## src/rtl/ag_stage.sv

```systemverilog
`default_nettype none
// ============================================================================
// ag_stage : address-generation stage with register scoreboard, store counter
//            and optional AG_PERF_CNT_EN dependency-stall counters.
// Rev 1.0
// ============================================================================
module ag_stage #(
  parameter int NREG   = 8,
  parameter int PEND_W = 2,
  parameter int ST_W   = 3
) (
  input  logic        clk,
  input  logic        rst_n,
  input  logic        ld_ag,
  input  logic        ag_vin,
  input  logic        de_re,
  input  logic        de_we,
  input  logic        de_rmsel,
  input  logic        ro_needed,
  input  logic        rm_needed,
  input  logic [1:0]  de_alusel,
  input  logic [2:0]  de_jmp,
  input  logic [7:0]  de_modrm,
  input  logic [15:0] de_sreg,
  input  logic [31:0] de_dval,
  input  logic [31:0] de_sval,
  input  logic [31:0] de_disp,
  output logic [2:0]  rf_ridx,
  input  logic [31:0] rf_rdata,
  input  logic        wb_v,
  input  logic        wb_rwe,
  input  logic [2:0]  wb_ridx,
  input  logic        st_done,
  output logic        reg_dep,
  output logic        mem_dep,
  output logic        ag_v,
  output logic        ag_re,
  output logic        ag_we,
  output logic        ag_rmsel,
  output logic [1:0]  ag_alusel,
  output logic [2:0]  ag_jmp,
  output logic [7:0]  ag_modrm,
  output logic [31:0] ag_dval,
  output logic [31:0] ag_sval,
  output logic [31:0] ag_addr,
  output logic [15:0] perf_regdep,
  output logic [15:0] perf_memdep
);

  localparam logic [PEND_W-1:0] c_pend_max = '1;
  localparam logic [ST_W-1:0]   c_st_max   = '1;

  logic              w_issue;
  logic              w_src_reg_v;
  logic              w_src_rm_v;
  logic              w_dst_v;
  logic              w_sb_inc;
  logic              w_sb_dec;
  logic              w_st_inc;
  logic              w_st_dec;
  logic [2:0]        w_reg_idx;
  logic [2:0]        w_rm_idx;
  logic [31:0]       w_addr;

  logic [PEND_W-1:0] pend_q [NREG];
  logic [PEND_W-1:0] pend_d [NREG];
  logic [ST_W-1:0]   st_cnt_q;
  logic [ST_W-1:0]   st_cnt_d;

  logic              ag_v_q;
  logic              ag_re_q;
  logic              ag_we_q;
  logic              ag_rmsel_q;
  logic [1:0]        ag_alusel_q;
  logic [2:0]        ag_jmp_q;
  logic [7:0]        ag_modrm_q;
  logic [31:0]       ag_dval_q;
  logic [31:0]       ag_sval_q;
  logic [31:0]       ag_addr_q;

  assign w_issue     = ld_ag & ag_vin;
  assign w_reg_idx   = de_modrm[5:3];
  assign w_rm_idx    = de_modrm[2:0];
  assign w_src_reg_v = ro_needed;
  assign w_src_rm_v  = rm_needed | de_rmsel;
  assign w_dst_v     = rm_needed & ~de_we & ~de_rmsel;
  assign rf_ridx     = w_rm_idx;

  // Segment base is the selector shifted left by four (real-mode style).
  assign w_addr = {12'h000, de_sreg, 4'h0} + rf_rdata + de_disp;

  // Stalls look only at decoded fields and current state, never at ld_ag/ag_vin.
  assign reg_dep = (w_src_reg_v & (pend_q[w_reg_idx] != '0))
                 | (w_src_rm_v  & (pend_q[w_rm_idx]  != '0))
                 | (w_dst_v     & (pend_q[w_rm_idx]  == c_pend_max));

  assign mem_dep = (de_re & (st_cnt_q != '0))
                 | (de_we & (st_cnt_q == c_st_max));

  assign w_sb_inc = w_issue & w_dst_v;
  assign w_sb_dec = wb_v & wb_rwe;
  assign w_st_inc = w_issue & de_we;
  assign w_st_dec = st_done;

  always_comb begin
    pend_d = pend_q;
    for (int i = 0; i < NREG; i++) begin
      if (w_sb_inc && (w_rm_idx == 3'(i)) && !(w_sb_dec && (wb_ridx == 3'(i)))) begin
        if (pend_q[i] != c_pend_max) begin
          pend_d[i] = pend_q[i] + 1'b1;
        end
      end else if (w_sb_dec && (wb_ridx == 3'(i)) && !(w_sb_inc && (w_rm_idx == 3'(i)))) begin
        if (pend_q[i] != '0) begin
          pend_d[i] = pend_q[i] - 1'b1;
        end
      end
    end
  end

  always_comb begin
    st_cnt_d = st_cnt_q;
    if (w_st_inc && !w_st_dec && (st_cnt_q != c_st_max)) begin
      st_cnt_d = st_cnt_q + 1'b1;
    end else if (w_st_dec && !w_st_inc && (st_cnt_q != '0)) begin
      st_cnt_d = st_cnt_q - 1'b1;
    end
  end

  always_ff @(posedge clk or negedge rst_n) begin
    if (!rst_n) begin
      for (int i = 0; i < NREG; i++) begin
        pend_q[i] <= '0;
      end
      st_cnt_q <= '0;
    end else begin
      pend_q   <= pend_d;
      st_cnt_q <= st_cnt_d;
    end
  end

  // A bubble clears only the valid; data fields keep the last issued op.
  always_ff @(posedge clk or negedge rst_n) begin
    if (!rst_n) begin
      ag_v_q      <= 1'b0;
      ag_re_q     <= 1'b0;
      ag_we_q     <= 1'b0;
      ag_rmsel_q  <= 1'b0;
      ag_alusel_q <= '0;
      ag_jmp_q    <= '0;
      ag_modrm_q  <= '0;
      ag_dval_q   <= '0;
      ag_sval_q   <= '0;
      ag_addr_q   <= '0;
    end else if (ld_ag) begin
      ag_v_q <= ag_vin;
      if (ag_vin) begin
        ag_re_q     <= de_re;
        ag_we_q     <= de_we;
        ag_rmsel_q  <= de_rmsel;
        ag_alusel_q <= de_alusel;
        ag_jmp_q    <= de_jmp;
        ag_modrm_q  <= de_modrm;
        ag_dval_q   <= de_dval;
        ag_sval_q   <= de_sval;
        ag_addr_q   <= w_addr;
      end
    end
  end

  assign ag_v      = ag_v_q;
  assign ag_re     = ag_re_q;
  assign ag_we     = ag_we_q;
  assign ag_rmsel  = ag_rmsel_q;
  assign ag_alusel = ag_alusel_q;
  assign ag_jmp    = ag_jmp_q;
  assign ag_modrm  = ag_modrm_q;
  assign ag_dval   = ag_dval_q;
  assign ag_sval   = ag_sval_q;
  assign ag_addr   = ag_addr_q;

`ifdef AG_PERF_CNT_EN
  logic [15:0] perf_reg_q;
  logic [15:0] perf_mem_q;

  always_ff @(posedge clk or negedge rst_n) begin
    if (!rst_n) begin
      perf_reg_q <= '0;
      perf_mem_q <= '0;
    end else begin
      if (reg_dep && (perf_reg_q != 16'hFFFF)) begin
        perf_reg_q <= perf_reg_q + 16'd1;
      end
      if (mem_dep && (perf_mem_q != 16'hFFFF)) begin
        perf_mem_q <= perf_mem_q + 16'd1;
      end
    end
  end

  assign perf_regdep = perf_reg_q;
  assign perf_memdep = perf_mem_q;
`else
  assign perf_regdep = 16'h0000;
  assign perf_memdep = 16'h0000;
`endif

endmodule
`default_nettype wire

```

## config.mk

```make
export PLATFORM = asap7
export DESIGN_NAME = ag_stage
export DESIGN_NICKNAME = d
export VERILOG_FILES = /design/src/rtl/ag_stage.sv
export SDC_FILE = /design/constraint.sdc
export NUM_CORES = 1
export LEC_CHECK = 0
export BUFFER_PORTS_ARGS = -buffer_cell BUFx3_ASAP7_75t_R
export CAP_MARGIN = 40
export CELL_PAD_IN_SITES_DETAIL_PLACEMENT = 0
export CELL_PAD_IN_SITES_GLOBAL_PLACEMENT = 1
export CORE_UTILIZATION = 45
export CORNER = TC
export CTS_BUF_LIST = BUFx16f_ASAP7_75t_R
export DETAILED_ROUTE_END_ITERATION = 12
export PLACE_DENSITY = 0.94
export REMOVE_ABC_BUFFERS = 1
export SYNTH_ARGS = -nofsm -noshare
export SYNTH_HDL_FRONTEND = slang
export SYNTH_SLANG_ARGS = --single-unit
```

## constraint.sdc

```tcl
# times in ps, capacitances in fF
create_clock -name clk -period 1178 [get_ports clk]
set_clock_uncertainty 20 [all_clocks]
set_input_delay 117.8 -clock clk [delete_from_list [all_inputs] [get_ports clk]]
set_output_delay 117.8 -clock clk [all_outputs]
set_load 1 [all_outputs]
```

# Yosys cells after proc, flatten, opt, wreduce, memory -nomap -nowiden
# Index checks and enable logic that the tools add are counted.
# word_totals
register_bits,132
latchBits,0
ram_bits,0
rom_bits,0
input_bits,172
out_inout_bits,150
elab_cells,226
n_memories,0
# classes
add_sub_neg,20
mul,0
div_mod_pow,0
order_cmp,2
n_eq_ne,33
shift,0
mux,40
bitwise,19
n_reduce_logical,93
# op_table
operator,n
$mux W2,36
$reduce_bool A2 Y1,27
$logic_and A1 B1 Y1,36
$add A20 B32 Y32,1
$add A32 B32 Y32,1
$eq A3 B3 Y1 const B,9
$reduce_and A3 Y1,8
$logic_not A1 Y1,18
$add A2 B1 Y2 const B,8
$ne A2 B1 Y1 const B,8
$ne A2 B2 Y1 const B,8
$sub A2 B1 Y2 const B,8
$bmux W2 S3,2
$eq A3 B2 Y1 const B,4
$and A1 B1 Y1,11
$ge A4 B4 Y1 const B,2
$not A3 Y4,2
$eq A3 B1 Y1 const B,2
$logic_not A3 Y1,2
$mux W3,2
$or A1 B1 Y1,4
$add A3 B1 Y3 const B,1
$ne A3 B3 Y1 const B,1
$reduce_bool A3 Y1,1
other kinds (4),5

# Depth between registers and ports, before layout
# Gate-level depths: netlist of the first run.
# logic_depth
depth_word,9
ltp_mapped,11

# Worst setup path before layout of the first run
# Ideal clock, no wire load.
# synth_timing
path_kind,input to register
from,input de_sreg[7]
to,"register ag_addr_q[27], in the netlist ag_addr[27]"
setup_ps,18.5
arrival_time_ps,480.7
required_ps,1139.5
setup_slack_ps,658.8
cell_stages,9
n_path_buf,0
path_cell_list,FAx1 > OA21x2 > OR4x1 > AND4x1 > OA211x2 > OR2x2 > OAI21x1 > AND5x1 > OR4x2
# synth_via
elab_chain_len,2
# synth_rtl
element,line,source
"start, declared",24,"input logic [15:0] de_sreg,"
$add A20 B32 Y32,90,"assign w_addr = {12'h000, de_sreg, 4'h0} + rf_rdata + de_disp;"
$add A32 B32 Y32,90,
"end signal, assigned",165,ag_addr_q <= w_addr;
"end, declared",79,logic [31:0] ag_addr_q;
# No other way between the ends.
# A chain may end at the register's enable or synchronous reset.

# Worst setup path in the final report of the first run
# Same ends and word-level chain as after synthesis.

==> results of run 1 <==
final cells by class:
class | count | share of cell area (%)
clock inverters | 15 | 0.627
tie cells | 164 | 3.95
inverters | 150 | 3.62
well taps | 132 | 2.12
multi-input cells | 752 | 44.7
flip-flops and latches | 132 | 27.6
repair buffers | 294 | 14.4
clock buffers | 17 | 3.01
cell families (layout without fill, tap and decap cells):
| logic type | Yosys count | count (layout) |
|---|---|---|
| AND/OR/NAND/NOR | 354 | 354 |
| adder cells (fa/ha/maj) | 36 | 36 |
| XOR/XNOR | 85 | 85 |
| flip-flops | 132 | 132 |
| other | 2 | 164 |
| buffers and inverters | 234 | 476 |
| AO/OA/AOI/OAI | 277 | 277 |
through the flow:
stage          util [%]  setup slack (ps)  std cells  instance area [um^2]
6_report           57.0               669       1656                   181
5_1_grt            57.0               655       1656                   181
4_1_cts            57.0               672       1656                   181
3_5_place_dp       54.9               613       1624                   175
3_3_place_gp       54.8               615       1623                   174
2_1_floorplan         -               651       1198                   145
power by group through the flow:
stage	registers, W	logic [W]	clock network (W)
6_report	0.000157	0.000221	0.000167
5_1_grt	0.000158	0.000231	0.000173
4_1_cts	0.000157	0.000222	0.000169
2_1_floorplan	0.000157	0.000150	0
3_3_place_gp	0.000158	0.000219	0
3_5_place_dp	0.000159	0.000221	0
synth_stat cells (all sizes together):
library cell and number:
XOR2 32, OA21 49, OA22 5, MAJ 19, FA 17, OR2 23, AOI22 1, NAND2 57
OA31 4, AO21 147, AND4 12, XNOR2 53, NOR3 7, AOI21 5, NOR2 27, AO31 2
OAI21 30, BUF 84, AO22 3, AND5 1, OA211 9, TIEHI 1, AND3 130, AO211 3
OAI22 1, AOI211 3, NAND3 2, AO32 5, INV 150, OR4 9, AO221 10, AND2 52
TIELO 1, OR3 34, DFFASRHQN 132
worst max-delay path, stage by stage:
cell,delay [ps]
BUFx3,16
FAx1,118
OA21x2,55
OR4x1,43
AND4x1,19
OA211x2,40
OR2x2,28
OAI21x1,24
AND5x1,46
OR4x2,19
registers in the layout, indices dropped and copies added, names as in the netlist, 2 cells and up:
signal	cells
ag_modrm	8
st_cnt_q	3
ag_addr	32
ag_dval	32
pend_q	16
ag_alusel	2
ag_jmp	3
ag_sval	32
per-layer routing:
metal	track usage, %	vias to the layer above
M1	-	4269
M2	21.9	6088
M3	19.9	733
M4	3.29	181
M5	3.27	2
M6	0	0
M7	0	-
worst min-delay path by stage:
stage | endpoint | slack, ps | depth (start not counted)
5_1_grt | ag_we | 38 | 1
6_report | ag_we | 37 | 1
4_1_cts | ag_v | 37 | 1
3_5_place_dp | ag_we | 37 | 1
3_3_place_gp | ag_v | 37 | 1
2_1_floorplan | ag_v | 35 | 1
==> impl_metrics.toml, run 1 <==
[global_route]
grt_max_degree = 82
grt_pass1_wl_um = 5080
grt_pass1_vias = 10400
grt.overflow.total = 0
grt_usage_pct = 9.88

[timing]
hold_viol_final = 0
worst-slew-pin-transition_ps = 267
max_freq_mhz = 1970
finalCriticalPeriod_ps = 509
timing.final.crit_share_pct = 43.2
slew_viol_final = 0
setup_viol = 0
rsz0062_at_grt = "no"
holdWs_ps = 37.1
relSlewSlack_pct = 16.5
fin_tns_setup_ps = 0

[critical_path]
critPathLaunch = "de_sreg[7]"
rr_worst_depth = 4
r2r_slack_ps = 964
crit_path_end = "ag_addr[27]"
startpoint_type = "input pin"
r2r-end = "st_cnt_q[1]"
cp_data_arrival_time_ps = 527
critical_path_class = "in2reg"
cp.required_ps = 1196
rr_startpoint = "st_cnt_q[2]"
cp-end-kind = "register"
worstPathMaxFanout = 5

[final_layout]
final_common_cell = "BUFx3"
multi_input_area_um2 = 81.1
area_growth_syn_to_layout_pct = 25.5
area.sequential_um2 = 50.0
fill_cells = 1739
final_nets = 1700
n_antenna_cell = 0
layout-drive-gt1-share_pct = 37.3
mostFrequentLayoutCells = "BUFx3, INVx1, AO21x1"

[job]
max_cap_viol_count = 0

[logic_synthesis]
ys_seq_area_share_pct = 34.6
yosys_warnings = 1
synthAdderAreaFrac_pct = 4.12
synth_top_cells_by_area = "DFFASRHQNx1, AO21x1, AND3x1, INVx1, XNOR2x2"
synth-seq-cells = 132
synth_xor_area_share_pct = 9.63
synth_comb_area_leader = "simple AND/OR/NAND/NOR gates"
synth_compound_area_share_pct = 20.1
syn_area_um2 = 145
synth_simple_gate_area_share_pct = 22.3
avgSynthCellArea_um2 = 0.129
syn_inst = 1120
yosysTopAreaCellShare_pct = 34.6
yosysUniqueCellTypes = 46
post-synth-top-area-cell = "DFFASRHQNx1"

[cts]
cts_tree = "built"
cts_setup_buffers = 0
htreeDepth = 4
cts_buffers = 17
cts.reportedPaths.clkPinSlew_ps = 11
clk_latency_ps = 59
post_cts_resized = 0
root_buffer = "BUFx16f"
cts.sinks = 132
ctsHoldBuffers = 0
clk_path_buf_depth = 2

[route]
wl_per_cell_um = 1.97
wl_m4_um = 386
firstDrtPassIters = 4
via_per_inst = 6.81
m2_length_um = 1140
wl_m3_um = 1560
drtIter0Drc = 341
antenna_left = 0
route.vias.total = 11300
drc = 0
routed_wl_um = 3260

[place]
portBuffers = 289
hpwl_um = 2600
globalplace.congestion = 0.559

[power_and_ir_drop]
p_clk_share_pct = 30.7
powerDensity_nw_per_um2 = 3000
p_sw_w = 0.000180
fin_total_pwr_w = 0.000545
p_int_w = 0.000364
seq_power_share_pct = 28.8
netSwitchingFraction_pct = 33.1
ir_drop_uv = 1110
p_leak_nw = 134
pwr-share-comb_pct = 40.5

[floorplan]
ioPinCount = 322
core_um2 = 319
die_h_um = 19.9
die_area_um2 = 397
die_w_um = 19.9
start_util_pct = 45.4
rows = 66

[hold_path]
hold_path.class = "reg2reg"
worstHoldStart = "ag_we"

[outcome]
status = "finished clean"
No activity file was read; power rests on OpenSTA's default activity.
==> inputs of run 2 (changes only) <==
Settings changed: CORE_UTILIZATION 45 to 38, PLACE_DENSITY 0.94 to 0.86.
Clock period 1178 ps to 440 ps, I/O delays scaled along.
==> impl_metrics.toml, run 2 (synthesis results as in run 1) <==
[place]
globalplace.congestion = 0.558
portBuffers = 289
dpl.cell_count = 1667
hpwl_um = 2740

[critical_path]
cp-end-kind = "register"
critical_path_class = "in2reg"
crit_slowest_cell = "FAx1"
cp_slowest_stage_delay_ps = 109
startpoint_type = "input pin"
rr_startpoint = "st_cnt_q[2]"
critPathLaunch = "de_sreg[11]"
r2r_slack_ps = 226
worstPathMaxFanout = 5
crit_path_end = "ag_addr[29]"
crit_chain = "BUFx3 > FAx1 > XOR2x2 > AND4x1 > AND3x1 > AND2x2 > AO32x1 > OA31x2 > XNOR2x1 > OA21x2"
r2r-end = "st_cnt_q[1]"
cp_data_arrival_time_ps = 432
cp.required_ps = 456
rr_worst_depth = 4

[timing]
slew_viol_final = 0
rsz0062_at_grt = "no"
hold_viol_final = 0
worst-slew-pin-transition_ps = 224
finalCriticalPeriod_ps = 416
timing.final.crit_share_pct = 94.5
max_freq_mhz = 2410
setup_viol = 0
relSlewSlack_pct = 30.1

[route]
drc = 0
firstDrtPassIters = 4
wl_per_cell_um = 1.96
wl_m3_um = 1680
routed_wl_um = 3500
via_per_inst = 6.55
antenna_left = 0
m2_length_um = 1230
drtIter0Drc = 278
route.vias.total = 11700
wl_m4_um = 413

[outcome]
status = "finished clean"

[floorplan]
rows = 71
die_h_um = 21.5
die_w_um = 21.5
ioPinCount = 322
start_util_pct = 38.8
core_um2 = 373
die_area_um2 = 462

[global_route]
grt_pass1_vias = 11100
use_m3_pct = 18.4
grt_usage_pct = 9.16
gr-usage-m4_pct = 3.53
use_m2_pct = 19.8
grt.overflow.total = 0
top_usage_layer = "M2"
grt_max_degree = 78
grt_pass1_wl_um = 5490

[final_layout]
utilization_pct = 51.3
area_growth_syn_to_layout_pct = 32.2
n_antenna_cell = 0
final_common_cell = "BUFx3"
final_cell_count_no_fill = 1782
final_nets = 1816
layout-drive-gt1-share_pct = 41.7
mostFrequentLayoutCells = "BUFx3, INVx1, AO21x1"

[cts]
clk_latency_ps = 60
cts.sinks = 132
cts_tree = "built"
cts.reportedPaths.clkPinSlew_ps = 12
cts_buffers = 17
root_buffer = "BUFx16f"
clk_path_buf_depth = 2
post_cts_resized = 0
htreeDepth = 4

[job]
max_cap_viol_count = 0

[power_and_ir_drop]
ir_drop_uv = 3100
p_leak_nw = 144
powerDensity_nw_per_um2 = 7820

[hold_path]
holdPathStages = 3
hold_path.class = "in2reg"
==> run 2: cell type report <==
cell class / instances / area (um^2)
Multi-Input combinational cell: 752 / 81.1
Clock inverter: 15 / 1.14
Inverter: 150 / 6.56
Tie cell: 164 / 7.17
Clock buffer: 17 / 5.45
Timing Repair Buffer: 410 / 35.5
Tap cell: 142 / 4.14
Fill cell: 1897 / 182
Sequential cell: 132 / 50.0
==> run 2: worst max-delay path: cells and delay by family <==
kind	cells	cell delay [ps]
AO/OA/AOI/OAI	3	90
XOR/XNOR	2	85
adder cells (fa/ha/maj)	1	109
buffers and inverters	1	16
AND/OR/NAND/NOR	3	86
==> run 2: how the worst min path moves through the flow <==
stage                       from          end  slack (ps)
after floorplan            rst_n   ag_addr[0]           3
after global placement      ag_v         ag_v          37
after detailed placement   ag_we        ag_we          38
after CTS                 ag_vin  ag_dval[13]         0.4
after global routing      ag_vin  ag_dval[13]           2
final                     ag_vin  ag_dval[13]           4
==> run 2: stage by stage <==
step / TNS [ps] / power [W] / hold WS, ps / area, um^2 / worst slack (ps)
2_1_floorplan: -18.7 / 0.000820 / 2.84 / 145 / -13.3
3_3_place_gp: -250 / 0.00103 / 36.8 / 178 / -36.9
3_5_place_dp: -319 / 0.00104 / 37.5 / 178 / -42.7
4_1_cts: 0 / 0.00150 / 0.351 / 191 / 16.5
5_1_grt: 0 / 0.00155 / 1.62 / 191 / 10.5
6_report: 0 / 0.00150 / 3.89 / 191 / 24.3
==> run 2: report_power, final <==
| group | switching, W | leakage [nW] | internal, W |
|---|---|---|---|
| combinational | 0.000280 | 112 | 0.000347 |
| sequential | 0.0000401 | 22.9 | 0.000379 |
| clock | 0.000173 | 9.92 | 0.000276 |
==> run 2: repair_timing <==
action,CTS,global route
endpoints found under the hold margin,91,0
endpoints found under the setup margin,0,1
setup buffers,0,1
hold buffers,81,0
==> run 2: layer usage <==
| layer | vias up | part of all wire, % |
|---|---|---|
| M2 | 6251 | 35 |
| M3 | 733 | 48 |
| M6 | 0 | 0 |
| M5 | 4 | 4.8 |
| M1 | 4500 | - |
| M7 | - | 0 |
| M4 | 187 | 12 |
==> inputs of run 3 (changes only) <==
Settings changed: HOLD_SLACK_MARGIN set to 8.0.
==> impl_metrics.toml, run 3 (synthesis results as in run 1) <==
[timing]
fin_tns_setup_ps = 0
holdWs_ps = -0.556
hold_viol_final = 2
rsz0062_at_grt = "no"
relSlewSlack_pct = 24.9
slew_viol_final = 0
worst-slew-pin-transition_ps = 240
max_freq_mhz = 2400
setup_viol = 0
timing.final.crit_share_pct = 94.5
finalCriticalPeriod_ps = 416

[cts]
cts_buffers = 17
htreeDepth = 4
post_cts_resized = 0
cts.reportedPaths.clkPinSlew_ps = 12
clk_path_buf_depth = 2
clk_latency_ps = 60
cts_tree = "built"
cts.sinks = 132
root_buffer = "BUFx16f"

[final_layout]
layout-drive-gt1-share_pct = 42.0
final_nets = 1824
fill_cells = 1900
n_antenna_cell = 0
mostFrequentLayoutCells = "BUFx3, INVx1, AO21x1"
stdcell_area_um2 = 192
area_growth_syn_to_layout_pct = 32.6
final_common_cell = "BUFx3"

[route]
firstDrtPassIters = 3
route.vias.total = 11700
via_per_inst = 6.54
drtIter0Drc = 287
routed_wl_um = 3530
drc = 0
wl_m3_um = 1720
wl_per_cell_um = 1.97
wl_m4_um = 410
antenna_left = 0
m2_length_um = 1230

[job]
max_cap_viol_count = 0

[floorplan]
rows = 71
die_area_um2 = 462
ioPinCount = 322
die_w_um = 21.5
die_h_um = 21.5
start_util_pct = 38.8
core_um2 = 373

[place]
hpwl_um = 2740
portBuffers = 289
dpl_cell_area_um2 = 178
globalplace.congestion = 0.558

[hold_path]
hold_path.class = "in2async"

[critical_path]
crit_chain = "BUFx3 > FAx1 > XOR2x2 > AND4x1 > AND3x1 > AND2x2 > AO32x1 > OA31x2 > XNOR2x1 > OA21x2"
rr_worst_depth = 4
cp_data_arrival_time_ps = 432
cp_slowest_stage_delay_ps = 109
cp-end-kind = "register"
cp.required_ps = 456
startpoint_type = "input pin"
crit_slowest_cell = "FAx1"
worstPathMaxFanout = 5
critical_path_class = "in2reg"

[global_route]
grt_usage_pct = 9.23
grt_pass1_vias = 11200
grt_max_degree = 78
grt_pass1_wl_um = 5530
grt.overflow.total = 0

[power_and_ir_drop]
p_leak_nw = 145
ir_drop_uv = 3090
powerDensity_nw_per_um2 = 7810

[outcome]
status = "finished with violations"
violations = "negative hold slack"
[run 3: routing by layer]
metal / vias up / GRT usage (%)
M1: 4516 / -
M7: - / 0
M4: 186 / 3.50
M6: 0 / 0
M5: 4 / 3.05
M3: 712 / 18.7
M2: 6297 / 19.9
[run 3: through the flow]
| step | std cells | total power, W | setup slack, ps | utilization [%] |
|---|---|---|---|---|
| finish | 1790 | 0.00150 | 24.1 | 51.4 |
| CTS | 1788 | 0.00150 | 16.5 | 51.3 |
| floorplan | 1198 | 0.000820 | -13.3 | - |
| global route | 1790 | 0.00155 | 10.5 | 51.4 |
| detailed placement | 1667 | 0.00104 | -42.7 | 47.8 |
| global placement | 1666 | 0.00103 | -36.9 | 47.7 |
[run 3: area by class of cell]
| class | count | area [um^2] | share of cell area, % |
|---|---|---|---|
| clock buffer | 17 | 5.45 | 2.84 |
| clock inverter | 15 | 1.14 | 0.593 |
| inverter | 150 | 6.56 | 3.42 |
| multi-input combinational | 752 | 81.1 | 42.3 |
| sequential | 132 | 50.0 | 26.1 |
| tap | 142 | 4.14 | 2.16 |
| tie | 164 | 7.17 | 3.74 |
| timing repair buffer | 418 | 36.1 | 18.8 |
[run 3: timing repair]
item | CTS | global route
setup endpoints to repair | 0 | 1
hold buffers | 89 | 0
hold endpoints to repair | 116 | 0
setup buffers | 0 | 1
[run 3: path summary, 6_finish.rpt]
check / startpoint / endpoint / slack, ps
setup / recovery: de_sreg[11] / ag_addr[29] / 24
hold / removal: rst_n / ag_sval[20] / -0.6
setup reg to reg: st_cnt_q[2] / st_cnt_q[1] / 226
hold reg to reg: ag_we / ag_we / 37
max in group asynchronous: rst_n / ag_addr[18] / 253
min in group clk: de_modrm[1] / ag_modrm[1] / 14
[run 3: worst max-delay path: cells and delay by family]
kind                       cells  cell delay (ps)
xor gates and xnor gates       2               85
AOI/OAI and AO/OA              3               90
buffers and inverters          1               16
and+or+nand+nor                3               86
adders and majority gates      1              109
[run 3: power by group]
part / total, W / internal [W] / switching (W)
Combinational: 0.000628 / 0.000348 / 0.000280
Clock: 0.000450 / 0.000276 / 0.000173
Sequential: 0.000419 / 0.000379 / 0.0000401
